## config.mk

```make
export PLATFORM = ihp-sg13g2
export DESIGN_NAME = layer_1_result_reader_flat
export DESIGN_NICKNAME = d
export VERILOG_FILES = /design/src/rtl/layer_1_result_reader_if.sv /design/src/rtl/layer_1_result_reader.sv /design/src/flat_wrapper.sv
export SDC_FILE = /design/constraint.sdc
export NUM_CORES = 1
export LEC_CHECK = 0
export BUFFER_PORTS_ARGS = -buffer_cell sg13g2_buf_2
export CAP_MARGIN = 20
export CORE_ASPECT_RATIO = 1.4
export CORE_MARGIN = 20
export CORE_UTILIZATION = 37
export CTS_CLUSTER_SIZE = 8
export DETAILED_ROUTE_END_ITERATION = 10
export PLACE_DENSITY_LB_ADDON = 0.08
export SETUP_SLACK_MARGIN = 0.3
export SLEW_MARGIN = 25
export SYNTH_ARGS = -nofsm -noshare
export SYNTH_HDL_FRONTEND = slang
export SYNTH_SLANG_ARGS = --single-unit
```

## constraint.sdc

```tcl
create_clock -name clk -period 1.7 [get_ports clk]
set_input_delay 0.51 -clock clk [delete_from_list [all_inputs] [get_ports clk]]
set_output_delay 0.51 -clock clk [all_outputs]
set_load 0.02 [all_outputs]
```

## src/rtl/layer_1_result_reader_if.sv

```systemverilog
// Result stream bundle between the layer-1 multiplier, this reader and its consumer.
// The master side belongs to the reader; the slave side to the producer/consumer.
interface layer_1_result_reader_if #(
  parameter int unsigned NUM_OUTPUTS = 20,
  parameter int unsigned DATA_WIDTH  = 16,
  parameter int unsigned IDX_WIDTH   = 5
);
  logic                                done;
  logic [NUM_OUTPUTS*DATA_WIDTH-1:0]   layer_1_outputs;
  logic                                relu_en;
  logic                                out_ready;
  logic                                out_valid;
  logic [DATA_WIDTH-1:0]               out_data;
  logic [IDX_WIDTH-1:0]                out_index;
  logic                                out_last;

  modport master (
    input  done, layer_1_outputs, relu_en, out_ready,
    output out_valid, out_data, out_index, out_last
  );

  modport slave (
    output done, layer_1_outputs, relu_en, out_ready,
    input  out_valid, out_data, out_index, out_last
  );
endinterface

```

## src/rtl/layer_1_result_reader.sv

```systemverilog
// Captures one frame of layer-1 accumulator results on done and streams them out
// word by word over a valid/ready handshake, with optional ReLU applied at capture.
module layer_1_result_reader #(
  parameter int unsigned NUM_OUTPUTS = 20,
  parameter int unsigned DATA_WIDTH  = 16,
  parameter int unsigned IDX_WIDTH   = 5
) (
  input  logic                    clk,
  input  logic                    reset,
  layer_1_result_reader_if.master bus,
  input  logic                    clear_overrun,
  output logic                    busy,
  output logic                    overrun,
  output logic [7:0]              frame_count
);

  localparam logic [IDX_WIDTH-1:0] LastIdx = IDX_WIDTH'(NUM_OUTPUTS - 1);

  typedef enum logic {StIdle, StStream} state_e;

  state_e                state_q, state_d;
  logic [IDX_WIDTH-1:0]  idx_q, idx_d;
  logic                  overrun_q, overrun_d;
  logic [7:0]            frame_count_q, frame_count_d;
  logic [DATA_WIDTH-1:0] buf_q   [NUM_OUTPUTS];
  logic [DATA_WIDTH-1:0] cap_data[NUM_OUTPUTS];
  logic                  capture;
  logic                  xfer;
  logic                  at_last;

  always_comb begin
    for (int k = 0; k < NUM_OUTPUTS; k++) begin
      cap_data[k] = (bus.relu_en && bus.layer_1_outputs[k*DATA_WIDTH + DATA_WIDTH - 1]) ?
                    '0 : bus.layer_1_outputs[k*DATA_WIDTH +: DATA_WIDTH];
    end
  end

  assign xfer    = (state_q == StStream) && bus.out_ready;
  assign at_last = (idx_q == LastIdx);

  always_comb begin
    state_d       = state_q;
    idx_d         = idx_q;
    overrun_d     = overrun_q;
    frame_count_d = frame_count_q;
    capture       = 1'b0;

    if (clear_overrun) begin
      overrun_d = 1'b0;
    end

    unique case (state_q)
      StIdle: begin
        if (bus.done) begin
          capture = 1'b1;
          idx_d   = '0;
          state_d = StStream;
        end
      end
      StStream: begin
        if (xfer && at_last) begin
          frame_count_d = frame_count_q + 8'd1;
          // A done landing on the final transfer starts the next frame seamlessly.
          if (bus.done) begin
            capture = 1'b1;
            idx_d   = '0;
          end else begin
            state_d = StIdle;
          end
        end else begin
          if (xfer) begin
            idx_d = idx_q + IDX_WIDTH'(1);
          end
          if (bus.done) begin
            overrun_d = 1'b1;
          end
        end
      end
      default: state_d = StIdle;
    endcase
  end

  always_ff @(posedge clk) begin
    if (reset) begin
      state_q       <= StIdle;
      idx_q         <= '0;
      overrun_q     <= 1'b0;
      frame_count_q <= '0;
    end else begin
      state_q       <= state_d;
      idx_q         <= idx_d;
      overrun_q     <= overrun_d;
      frame_count_q <= frame_count_d;
    end
  end

  always_ff @(posedge clk) begin
    if (reset) begin
      for (int k = 0; k < NUM_OUTPUTS; k++) begin
        buf_q[k] <= '0;
      end
    end else if (capture) begin
      for (int k = 0; k < NUM_OUTPUTS; k++) begin
        buf_q[k] <= cap_data[k];
      end
    end
  end

  // Index is left in place after draining, so data/index naturally hold in idle.
  always_comb begin
    bus.out_valid = (state_q == StStream);
    bus.out_data  = buf_q[idx_q];
    bus.out_index = idx_q;
    bus.out_last  = (state_q == StStream) && at_last;
    busy          = (state_q == StStream);
    overrun       = overrun_q;
    frame_count   = frame_count_q;
  end

endmodule

```

## src/flat_wrapper.sv

```systemverilog
// flat-port wrapper written by rule: the top's interface ports become plain ports
module layer_1_result_reader_flat 
#(
  parameter int unsigned NUM_OUTPUTS = 20,
  parameter int unsigned DATA_WIDTH  = 16,
  parameter int unsigned IDX_WIDTH   = 5
)
  (clk, reset, clear_overrun, busy, overrun, frame_count, bus_done, bus_layer_1_outputs, bus_relu_en, bus_out_ready, bus_out_valid, bus_out_data, bus_out_index, bus_out_last);
  layer_1_result_reader_if #(.NUM_OUTPUTS(NUM_OUTPUTS), .DATA_WIDTH(DATA_WIDTH), .IDX_WIDTH(IDX_WIDTH)) bus_i ();
  input  logic clk;
  input  logic reset;
  input  logic clear_overrun;
  output logic busy;
  output logic overrun;
  output logic [7:0] frame_count;
  input wire logic [$bits(bus_i.done)-1:0] bus_done;
  input wire logic [$bits(bus_i.layer_1_outputs)-1:0] bus_layer_1_outputs;
  input wire logic [$bits(bus_i.relu_en)-1:0] bus_relu_en;
  input wire logic [$bits(bus_i.out_ready)-1:0] bus_out_ready;
  output wire logic [$bits(bus_i.out_valid)-1:0] bus_out_valid;
  output wire logic [$bits(bus_i.out_data)-1:0] bus_out_data;
  output wire logic [$bits(bus_i.out_index)-1:0] bus_out_index;
  output wire logic [$bits(bus_i.out_last)-1:0] bus_out_last;
  assign bus_i.done = bus_done;
  assign bus_i.layer_1_outputs = bus_layer_1_outputs;
  assign bus_i.relu_en = bus_relu_en;
  assign bus_i.out_ready = bus_out_ready;
  assign bus_out_valid = bus_i.out_valid;
  assign bus_out_data = bus_i.out_data;
  assign bus_out_index = bus_i.out_index;
  assign bus_out_last = bus_i.out_last;
  layer_1_result_reader #(.NUM_OUTPUTS(NUM_OUTPUTS), .DATA_WIDTH(DATA_WIDTH), .IDX_WIDTH(IDX_WIDTH)) u_core (.clk(clk), .reset(reset), .bus(bus_i), .clear_overrun(clear_overrun), .busy(busy), .overrun(overrun), .frame_count(frame_count));
endmodule
```

## ihp-sg13g2_excerpts/config.mk

```make
# Excerpt of ihp-sg13g2/config.mk
# A value set with ?= is a default, which the design's own settings replace.
export DONT_USE_CELLS += \
sg13g2_lgcp_1 \
sg13g2_sighold \
sg13g2_slgcp_1 \
sg13g2_dfrbp_2
export CORE_MARGIN ?= 17.5
export PLACE_DENSITY ?= 0.65
export MIN_ROUTING_LAYER    ?= Metal2
export MAX_ROUTING_LAYER    ?= Metal5
```

## ihp-sg13g2_excerpts/tech.lef

```lef
# Excerpt of ihp-sg13g2/lef/sg13g2_tech.lef
LAYER Metal2
  TYPE ROUTING ;
  DIRECTION VERTICAL ;
  PITCH 0.48 ;
  WIDTH 0.20 ;
END Metal2
LAYER Metal3
  TYPE ROUTING ;
  DIRECTION HORIZONTAL ;
  PITCH 0.42 ;
  WIDTH 0.20 ;
END Metal3
LAYER Metal4
  TYPE ROUTING ;
  DIRECTION VERTICAL ;
  PITCH 0.48 ;
  WIDTH 0.20 ;
END Metal4
LAYER Metal5
  TYPE ROUTING ;
  DIRECTION HORIZONTAL ;
  PITCH 0.42 ;
  WIDTH 0.20 ;
END Metal5
# Excerpt of ihp-sg13g2/lef/sg13g2_stdcell.lef
SITE CoreSite
  CLASS CORE ;
  SIZE 0.48 BY 3.78 ;
END CoreSite
```

## ihp-sg13g2_excerpts/setRC.tcl

```tcl
# Excerpt of ihp-sg13g2/setRC.tcl
# kohm/um and pF/um, for estimates until the routed wires are extracted.
set_layer_rc -layer Metal2 -resistance 2.53519E-03 -capacitance 1.69121E-04
set_layer_rc -layer Metal3 -resistance 1.54329E-03 -capacitance 1.82832E-04
set_layer_rc -layer Metal4 -resistance 6.31424E-04 -capacitance 1.66454E-04
set_layer_rc -layer Metal5 -resistance 6.84051E-04 -capacitance 8.57431E-05
set_wire_rc -signal -resistance 2.07259E-03 -capacitance 1.73072E-04
set_wire_rc -clock -resistance 2.48603E-03 -capacitance 1.44812E-04
```

## ihp-sg13g2_excerpts/cells.lib

```liberty
/* Excerpt of the cell library that the flow read, with its values unchanged. Cells: for some kinds
   of gate, the type with the most instances after synthesis (run 1). It also covers part of the
   worst setup path after synthesis (run 1). Delay tables are given for some arcs of that path.
   Other cells, attributes and tables are omitted. */
/* ihp-sg13g2/lib/sg13g2_stdcell_typ_1p20V_25C.lib */
library (sg13g2_stdcell_typ_1p20V_25C) {
  delay_model : table_lookup;
  capacitive_load_unit (1,pf);
  leakage_power_unit : "1pW";
  time_unit : "1ns";
  voltage_unit : "1V";
  input_threshold_pct_fall : 50;
  input_threshold_pct_rise : 50;
  nom_temperature : 25;
  nom_voltage : 1.2;
  output_threshold_pct_fall : 50;
  output_threshold_pct_rise : 50;
  slew_lower_threshold_pct_fall : 20;
  slew_lower_threshold_pct_rise : 20;
  slew_upper_threshold_pct_fall : 80;
  slew_upper_threshold_pct_rise : 80;
  operating_conditions (sg13g2_stdcell_typ_1p20V_25C) {
    process : 1;
    temperature : 25;
    voltage : 1.2;
  }
  lu_table_template (TIMING_DELAY_7x7ds1) {
    variable_1 : input_net_transition;
    variable_2 : total_output_net_capacitance;
  }
  cell (sg13g2_a22oi_1) {
    area : 10.8486;
    cell_leakage_power : 138.865;
    pin (Y) {
      direction : "output";
      function : "!((A1*A2)+(B1*B2))";
    }
    pin (A1) {
      direction : "input";
      capacitance : 0.00310361;
    }
    pin (A2) {
      direction : "input";
      capacitance : 0.00309569;
    }
    pin (B1) {
      direction : "input";
      capacitance : 0.00303787;
    }
    pin (B2) {
      direction : "input";
      capacitance : 0.00301539;
    }
  }
  cell (sg13g2_buf_1) {
    area : 7.2576;
    pin (X) {
      direction : "output";
      function : "A";
      timing () {
        related_pin : "A";
        timing_sense : positive_unate;
        timing_type : combinational;
        cell_rise (TIMING_DELAY_7x7ds1) {
          index_1 ("0.0186, 0.0966, 0.174, 0.3294, 0.6408, 1.263, 2.5074");
          index_2 ("0.001, 0.0234, 0.039, 0.0648, 0.108, 0.18, 0.3");
          values ( \
            "0.0497009, 0.115315, 0.158891, 0.230819, 0.350969, 0.551218, 0.884669", \
            "0.0829743, 0.149228, 0.192875, 0.26469, 0.385024, 0.585176, 0.91895", \
            "0.103788, 0.170779, 0.214343, 0.286279, 0.406452, 0.606907, 0.940268", \
            "0.132908, 0.202704, 0.246186, 0.317797, 0.437829, 0.63809, 0.971759", \
            "0.172056, 0.249008, 0.292117, 0.363637, 0.483223, 0.683356, 1.01661", \
            "0.224761, 0.315172, 0.358203, 0.429152, 0.5489, 0.747993, 1.08054", \
            "0.295565, 0.406667, 0.45348, 0.525325, 0.64542, 0.845755, 1.1786" \
          );
        }
      }
    }
    pin (A) {
      direction : "input";
      capacitance : 0.00226339;
    }
  }
  cell (sg13g2_dfrbpq_1) {
    area : 48.9888;
    cell_leakage_power : 510.516;
    pin (Q) {
      direction : "output";
      function : "IQ";
    }
    pin (CLK) {
      direction : "input";
      capacitance : 0.00276968;
    }
    pin (D) {
      direction : "input";
      capacitance : 0.00141962;
    }
    pin (RESET_B) {
      direction : "input";
      capacitance : 0.00508666;
    }
    ff (IQ,IQN) {
      clear : "RESET_B'";
      clocked_on : "CLK";
      next_state : "D";
    }
  }
  cell (sg13g2_inv_1) {
    area : 5.4432;
    cell_leakage_power : 63.0032;
    pin (Y) {
      direction : "output";
      function : "!(A)";
    }
    pin (A) {
      direction : "input";
      capacitance : 0.00286745;
    }
  }
  cell (sg13g2_mux4_1) {
    area : 38.1024;
    pin (X) {
      direction : "output";
      function : "(A0*(!S0*!S1))+(A1*(S0*!S1))+(A2*(!S0*S1))+(A3*(S0*S1))";
      timing () {
        related_pin : "A3";
        timing_sense : positive_unate;
        timing_type : combinational;
        cell_fall (TIMING_DELAY_7x7ds1) {
          index_1 ("0.0186, 0.0966, 0.174, 0.3294, 0.6408, 1.263, 2.5074");
          index_2 ("0.001, 0.0234, 0.039, 0.0648, 0.108, 0.18, 0.3");
          values ( \
            "0.171646, 0.252591, 0.292632, 0.35304, 0.450289, 0.609899, 0.875172", \
            "0.202228, 0.283032, 0.323331, 0.383775, 0.480932, 0.640871, 0.905893", \
            "0.227146, 0.308496, 0.348614, 0.409296, 0.506531, 0.666243, 0.931639", \
            "0.267934, 0.351823, 0.392339, 0.453465, 0.551104, 0.710953, 0.976282", \
            "0.329568, 0.418673, 0.460433, 0.522594, 0.620875, 0.781179, 1.04643", \
            "0.412592, 0.512076, 0.556659, 0.621203, 0.719968, 0.880527, 1.14614", \
            "0.519973, 0.63789, 0.687234, 0.755539, 0.857572, 1.0203, 1.2863" \
          );
        }
      }
    }
    pin (A0) {
      direction : "input";
      capacitance : 0.0027824;
    }
    pin (A1) {
      direction : "input";
      capacitance : 0.00275974;
    }
    pin (A2) {
      direction : "input";
      capacitance : 0.00278105;
    }
    pin (A3) {
      direction : "input";
      capacitance : 0.00284281;
    }
    pin (S0) {
      direction : "input";
      capacitance : 0.00824878;
    }
    pin (S1) {
      direction : "input";
      capacitance : 0.00501805;
    }
  }
  cell (sg13g2_o21ai_1) {
    area : 9.072;
    cell_leakage_power : 126.64;
    pin (Y) {
      direction : "output";
      function : "!((A1+A2)*B1)";
    }
    pin (A1) {
      direction : "input";
      capacitance : 0.00337155;
    }
    pin (A2) {
      direction : "input";
      capacitance : 0.0033406;
    }
    pin (B1) {
      direction : "input";
      capacitance : 0.00320963;
    }
  }
}
```

# The excerpt's cells in the synthesized netlist (run 1)
# synth_cells_by_type
cell	n	total_area_um2
dfrbpq_1	340	16656.2
a22oi_1	328	3558.3
inv_1	325	1769.0
o21ai_1	70	635.0
mux4_1	54	2057.5
buf_1	29	210.5
other types (23)	345	4815.4
all cells	1491	29702.0

# Slew, load and delay along the worst setup path after synthesis (run 1)
# Ideal clock, no wire load.
# synth_launch
path_type	register to output
launch_clock_arrival_ns	0.0000
# synth_arcs
cell	pins	edges	in_slew_ns	fanout	output_load_pF	cell_delay_ns
dfrbpq_1	CLK -> Q	rise -> rise	0.0000	1	0.0027	0.1522
buf_2	A -> X	rise -> rise	0.0235	10	0.0335	0.1083
buf_1	A -> X	rise -> rise	0.0783	10	0.0510	0.2182
mux2_1	S -> X	rise -> fall	0.2150	1	0.0028	0.2066
mux4_1	A3 -> X	fall -> fall	0.0349	1	0.0030	0.1854
a22oi_1	A2 -> Y	fall -> rise	0.0399	1	0.0033	0.0831
o21ai_1	B1 -> Y	rise -> fall	0.0714	1	0.0200	0.1358
# synth_capture
arrival_ns	1.0897
required_ns	1.1900
path_slack_ns	0.1003

==> reports/summary.txt, run 1 <==
Status: complete, but fails checks
Failing checks: setup timing
Clk sinks: 340
Setup TNS: -4.584 ns
Setup Crit Path Kind: flop to primary output
First-pass GRT wire length: 114.0 mm
GPL Wtd Cong: 0.5567
Worst Tran Pin Value: 0.2580 ns
Clk buf depth: 3
CTS Buf Count: 52
Largest area contributor in the netlist: dfrbpq_1
Final worst slack: -0.3586 ns
Final ANT Viol Nets: 0
WL final: 80.95 mm
Ranking of synthesized cells by area: dfrbpq_1, a22oi_1, mux4_1
Hold Path Class: flop to flop
Die Area: 0.1049 mm²
# rows: 87
CP max stage delay: 0.23 ns
Via count: 13260
Area of the multi-input gates: 0.008894 mm²
Largest net degree at the start of global routing: 9
Clock Skew: 0.01201 ns
CTS tree: done
N_diodes: 0
Chip width: 279.5 µm
PwrDens: 498.1 mW/mm²
Worst-Skew Late Latency: 0.29 ns
Die height: 375.3 µm
Final hold violations: 0
CTS clk-pin slew, worst paths: 0.03 ns
Hpwl dp: 65.65 mm
Worst Setup Start Kind: flop
Worst-case reg-to-reg path depth: 9
Register bit total from synthesis: 340
Netlist Area Pre-Place: 0.02971 mm²
Core area: 0.07861 mm²
Max-slew headroom: 0.8971
Fillers: 4422
CP Data Required Time: 1.19 ns
Commonest cells post-synth: dfrbpq_1, a22oi_1, inv_1, o21ai_1, mux4_1
H-tree levels: 3
Register Area: 0.01667 mm²
Worst-path fanout max: 4
Critical Path End Type: primary output
Mapped Avg Cell Area: 19.93 µm²
Hold Path Cell Cnt: 2
DP Worst Slack: -0.2886 ns
CTS root buf: buf_16
Wire per inst: 33.55 µm
Min Tclk post-route: 2.059 ns
Well-Tap Cells: 0
Warnings from Yosys: 13
VDD IR max: 0.01074 V
Post-Route Utilization: 0.5244
Static Leak: 2654 nW
Count of cell types in the netlist: 29
Post-Synthesis Cells: 1491
Crit path DAT: 1.55 ns
Grt total ovfl: 0
Final net count: 2735
Count leader, synth: dfrbpq_1
Input/output buffers: 358
Max-fanout violation count: 0
Initial core utilization: 0.3780
Tcrit/Tclk final: 1.211
Vias per cell: 5.495
Fmax: 485.8 MHz
Register area share after synthesis: 0.5608
Drt pass-1 iters: 4
Antenna violations before repair: 0
Layout cell share with drive strength beyond 1: 0.2698
Max Slew Vio Count: 0
Crit-path cells: buf_8 -> buf_2 -> buf_8 -> mux4_1 -> mux2_1 -> nor2_2 -> o21ai_1 -> buf_2
Yosys top cell area share: 0.5608
All-layer global routing usage: 0.09834
Vias in the first global route: 14338
DRC: 0
RSZ-0062 raised after global routing: true
Syn-to-layout area delta: 38.73%
Iter 0 DRT Violations: 450
Critical-path top delay cell: mux4_1
# setup viols final: 16
Top-level port count: 359
Max-cap viol count: 0
Most used DFF post-synth: dfrbpq_1
stage by stage:
stage,area (µm²),power (W),hold slack [ns],cells
after floorplan,32440,0.01241,0.2604,1830
after global placement,35770,0.01300,0.2716,2275
after detailed placement,35780,0.01301,0.2784,2276
after CTS,39270,0.02044,0.2856,2366
after global routing,41220,0.02107,0.2970,2413
final,41220,0.02054,0.2842,2413
layer usage:
layer | wire length, µm | vias up | global-route usage
Metal1 | - | 7037 | -
Metal2 | 40230 | 6045 | 0.2225
Metal3 | 39210 | 178 | 0.1724
Metal4 | 1513 | 0 | 0.002524
Metal5 | 0 | - | 0
cell usage in the layout, fill, tap and decap left out, drive strengths merged:
master | Yosys | routed
buf | 133 | 715
tiehi | 1 | 340
dfrbpq | 340 | 340
a22oi | 328 | 328
inv | 325 | 326
o21ai | 70 | 70
mux4 | 54 | 54
nand2 | 48 | 48
nand2b | 47 | 47
mux2 | 33 | 33
nand3 | 27 | 27
a221oi | 20 | 20
a21oi | 14 | 14
nor2 | 13 | 13
nor2b | 11 | 11
xor2 | 5 | 5
and2 | 5 | 5
nor3 | 5 | 5
or2 | 3 | 3
nand4 | 3 | 3
xnor2 | 3 | 3
or3 | 2 | 2
and4 | 1 | 1
registers in the layout, summed over array words and instances, names as in the netlist, named ones only:
| name | count |
|---|---|
| u_core.overrun | 1 |
| u_core.frame_count | 8 |
| u_core.bus.out_index | 5 |
| u_core.buf_q | 320 |
| u_core.bus.out_valid | 1 |
worst max-delay path: cells and delay by family (launching register included):
kind,cells,cell delay (ns)
muxes,2,0.38
AOI/OAI and AO/OA,1,0.20
DFF,1,0.21
and+or+nand+nor,1,0.04
buffers and inverters,4,0.43
final timing paths:
check	start	endpoint	slack, ns
setup / recovery	flop	bus_out_data[14]	-0.36
hold / removal	u_core.buf_q[15][15]	u_core.buf_q[15][15]	0.28
hold reg to reg	u_core.buf_q[15][15]	u_core.buf_q[15][15]	0.28
setup reg to reg	u_core.bus.out_index[0]	u_core.buf_q[17][12]	0.23
repair_timing:
item                                   4_1_cts  5_1_grt
setup endpoints to repair                  274      335
pin swaps                                   38      295
hold buffers                                 0        0
endpoints found under the hold margin        0        0
setup buffers                               32       47
gates resized for setup                     74      164
power breakdown:
group / total, W / switching [W] / internal (W)
combinational: 0.00164 / 0.000789 / 0.000852
clock: 0.00737 / 0.00249 / 0.00488
sequential: 0.0115 / 0.000157 / 0.0114
total: 0.0205 / 0.00343 / 0.0171
final cells by class:
class	instances	share of cell area
Sequential cell	340	0.4044
Multi-Input combinational cell	692	0.2158
Timing Repair Buffer	658	0.2141
Clock buffer	57	0.06272
Tie cell	340	0.05986
Inverter	325	0.04296
Clock inverter	1	0.0002641
cells by family after synthesis:
family / count (synthesis) / share of synthesized area
other: 1 / 0.0002443
buffers and inverters: 458 / 0.1426
AOI/OAI and AO/OA: 432 / 0.1552
xor gates and xnor gates: 8 / 0.003910
DFF: 340 / 0.5608
and+or+nand+nor: 165 / 0.04777
muxes: 87 / 0.08943
No activity file was read; power rests on OpenSTA's default activity.
==> run 2, diff against run 1 <==
Settings changed: CORE_UTILIZATION 37 to 50.
==> run 2 against run 1 <==
The run still ends with setup timing unresolved. Design area shrank 5.3%. Fmax grew 1.5%. Via count grew 0.14%. First-iteration DRC count grew 56%. Flip-flop and latch count is the same. Hold slack is essentially flat. Critical endpoint is now bus_out_data[5]. Highest routed layer is now Metal5.
==> reports/summary.txt, run 2 (synthesis results as in run 1) <==
Status: complete, but fails checks
Failing checks: setup timing
Clock Skew: 0.004356 ns
Net Sw Power: 0.003326 W
All-layer global routing usage: 0.1192
# rows: 75
Clk buf depth: 3
CP max stage delay: 0.20 ns
Top-level port count: 359
Max-fanout violation count: 0
Hold Path Class: flop to flop
Tcrit/Tclk final: 1.193
CTS tree: done
DRC: 0
Antenna violations before repair: 0
Min Tclk post-route: 2.028 ns
Final ANT Viol Nets: 0
First-pass GRT wire length: 107.3 mm
Fin cells: 2369
Worst-Skew Late Latency: 0.28 ns
Sequential share of power: 0.570
Largest net degree at the start of global routing: 9
R2r setup slk: 0.11 ns
Critical-path top delay cell: dfrbpq_2
Clock Power Share: 0.362
Core area: 0.05824 mm²
Metal3 wire len: 32.19 mm
VDD IR max: 0.01066 V
Syn-to-layout area delta: 31.36%
Static Leak: 1477 nW
Metal4 WL post-DR: 1.920 mm
Input/output buffers: 358
Crit-path cells: buf_8 -> buf_16 -> buf_8 -> buf_16 -> buf_16 -> mux2_1 -> mux4_1 -> a22oi_1 -> o21ai_1 -> buf_2
Vias per cell: 5.605
GPL Wtd Cong: 0.5823
Max-slew headroom: 0.8794
Fmax: 493.0 MHz
CP Data Required Time: 1.19 ns
DP Worst Slack: -0.2371 ns
Chip width: 246.0 µm
Vias in the first global route: 13851
Initial core utilization: 0.5102
Largest Register: u_core.buf_q
Die height: 328.4 µm
Final net count: 2691
Setup Crit Path Kind: flop to primary output
RR Endpoint: u_core.bus.out_valid
Commonest non-fill, non-tap cell in the layout: buf_2
Iter 0 DRT Violations: 702
Crit path DAT: 1.52 ns
Commonest cells after routing, fill and taps aside: buf_2, tiehi, dfrbpq_1
Placed insts: 2272
PwrDens: 518.3 mW/mm²
Well-Tap Cells: 0
Share of total power in combinational logic: 0.068
Wire per inst: 31.38 µm
CP most frequent cell: buf_16
# setup viols final: 16
Cell Int Power: 0.01690 W
Metal2 wire length: 40.20 mm
Grt total ovfl: 0
Die Area: 0.08081 mm²
Critical Path End Type: primary output
Sw frac: 0.1644
Final hold violations: 0
WL final: 74.35 mm
Worst Setup Start Kind: flop
RSZ-0062 raised after global routing: true
Hold Startpoint: u_core.buf_q[13][15]
Max Slew Vio Count: 0
Worst-path fanout max: 5
Drt pass-1 iters: 5
N_diodes: 0
Clk sinks: 340
Worst Tran Pin Value: 0.3023 ns
CTS Buf Count: 52
H-tree levels: 3
Via count: 13279
Final worst slack: -0.3283 ns
CTS root buf: buf_16
Hold worst-path end: u_core.buf_q[13][15]
Layout cell share with drive strength beyond 1: 0.2402
CTS clk-pin slew, worst paths: 0.02 ns
Worst-case reg-to-reg path depth: 15
Hpwl dp: 60.81 mm
Largest register FFs: 320
R2r startpoint: u_core.bus.out_valid
Hold Path Cell Cnt: 2
Max-cap viol count: 0
run 2: per-stage QoR:
step	hold WS [ns]	power, W	instance area (µm²)	util	TNS (ns)
6_report	0.2838	0.02023	39030	0.6702	-4.502
5_1_grt	0.2969	0.02070	39030	0.6702	-6.586
4_1_cts	0.2818	0.02025	38720	0.6648	-5.219
3_5_place_dp	0.2751	0.01293	35530	0.6100	-2.051
3_3_place_gp	0.2704	0.01291	35510	0.6096	-0.6818
2_1_floorplan	0.2604	0.01241	32440	-	0
run 2: metal layers:
layer,GRT usage,up-vias,part of all wire
Metal4,0.002927,4,0.026
Metal5,0,-,0.00046
Metal1,-,6939,-
Metal2,0.3044,6080,0.54
Metal3,0.1830,256,0.43
run 2: layout make-up:
| class | count | area [µm²] |
|---|---|---|
| Sequential cell | 340 | 16660 |
| Multi-Input combinational cell | 692 | 8834 |
| Timing Repair Buffer | 614 | 6706 |
| Fill cell | 2830 | 19210 |
| Clock inverter | 1 | 10.89 |
| Clock buffer | 57 | 2586 |
| Tie cell | 340 | 2468 |
| Inverter | 325 | 1769 |
run 2: worst max-delay path: cells and delay by family, from the launching register on:
family | cells | cell delay, ns
buf+inv | 6 | 0.49
flops | 1 | 0.20
mux | 2 | 0.35
compound gates | 2 | 0.20
run 2: how the worst max path moves through the flow:
| stage | from | to | cells past startpoint |
|---|---|---|---|
| after floorplan | flop | bus_out_data[10] | 6 |
| after global placement | flop | bus_out_data[3] | 10 |
| after detailed placement | flop | bus_out_data[1] | 10 |
| after CTS | flop | bus_out_data[3] | 11 |
| after global routing | flop | bus_out_data[3] | 11 |
| final | flop | bus_out_data[5] | 10 |
run 2: timing repair:
action / CTS / global route
setup buffers: 29 / 10
hold buffers: 0 / 0
gates resized for setup: 52 / 22
setup endpoints to repair: 327 / 341
pin swaps: 29 / 22
run 2: power by group through the flow:
stage          Clock (W)  Sequential, W  Combinational [W]
2_1_floorplan          0         0.0115           0.000871
3_3_place_gp           0         0.0116            0.00130
3_5_place_dp           0         0.0116            0.00132
4_1_cts          0.00737         0.0115            0.00135
5_1_grt          0.00763         0.0116            0.00151
6_report         0.00732         0.0115            0.00137
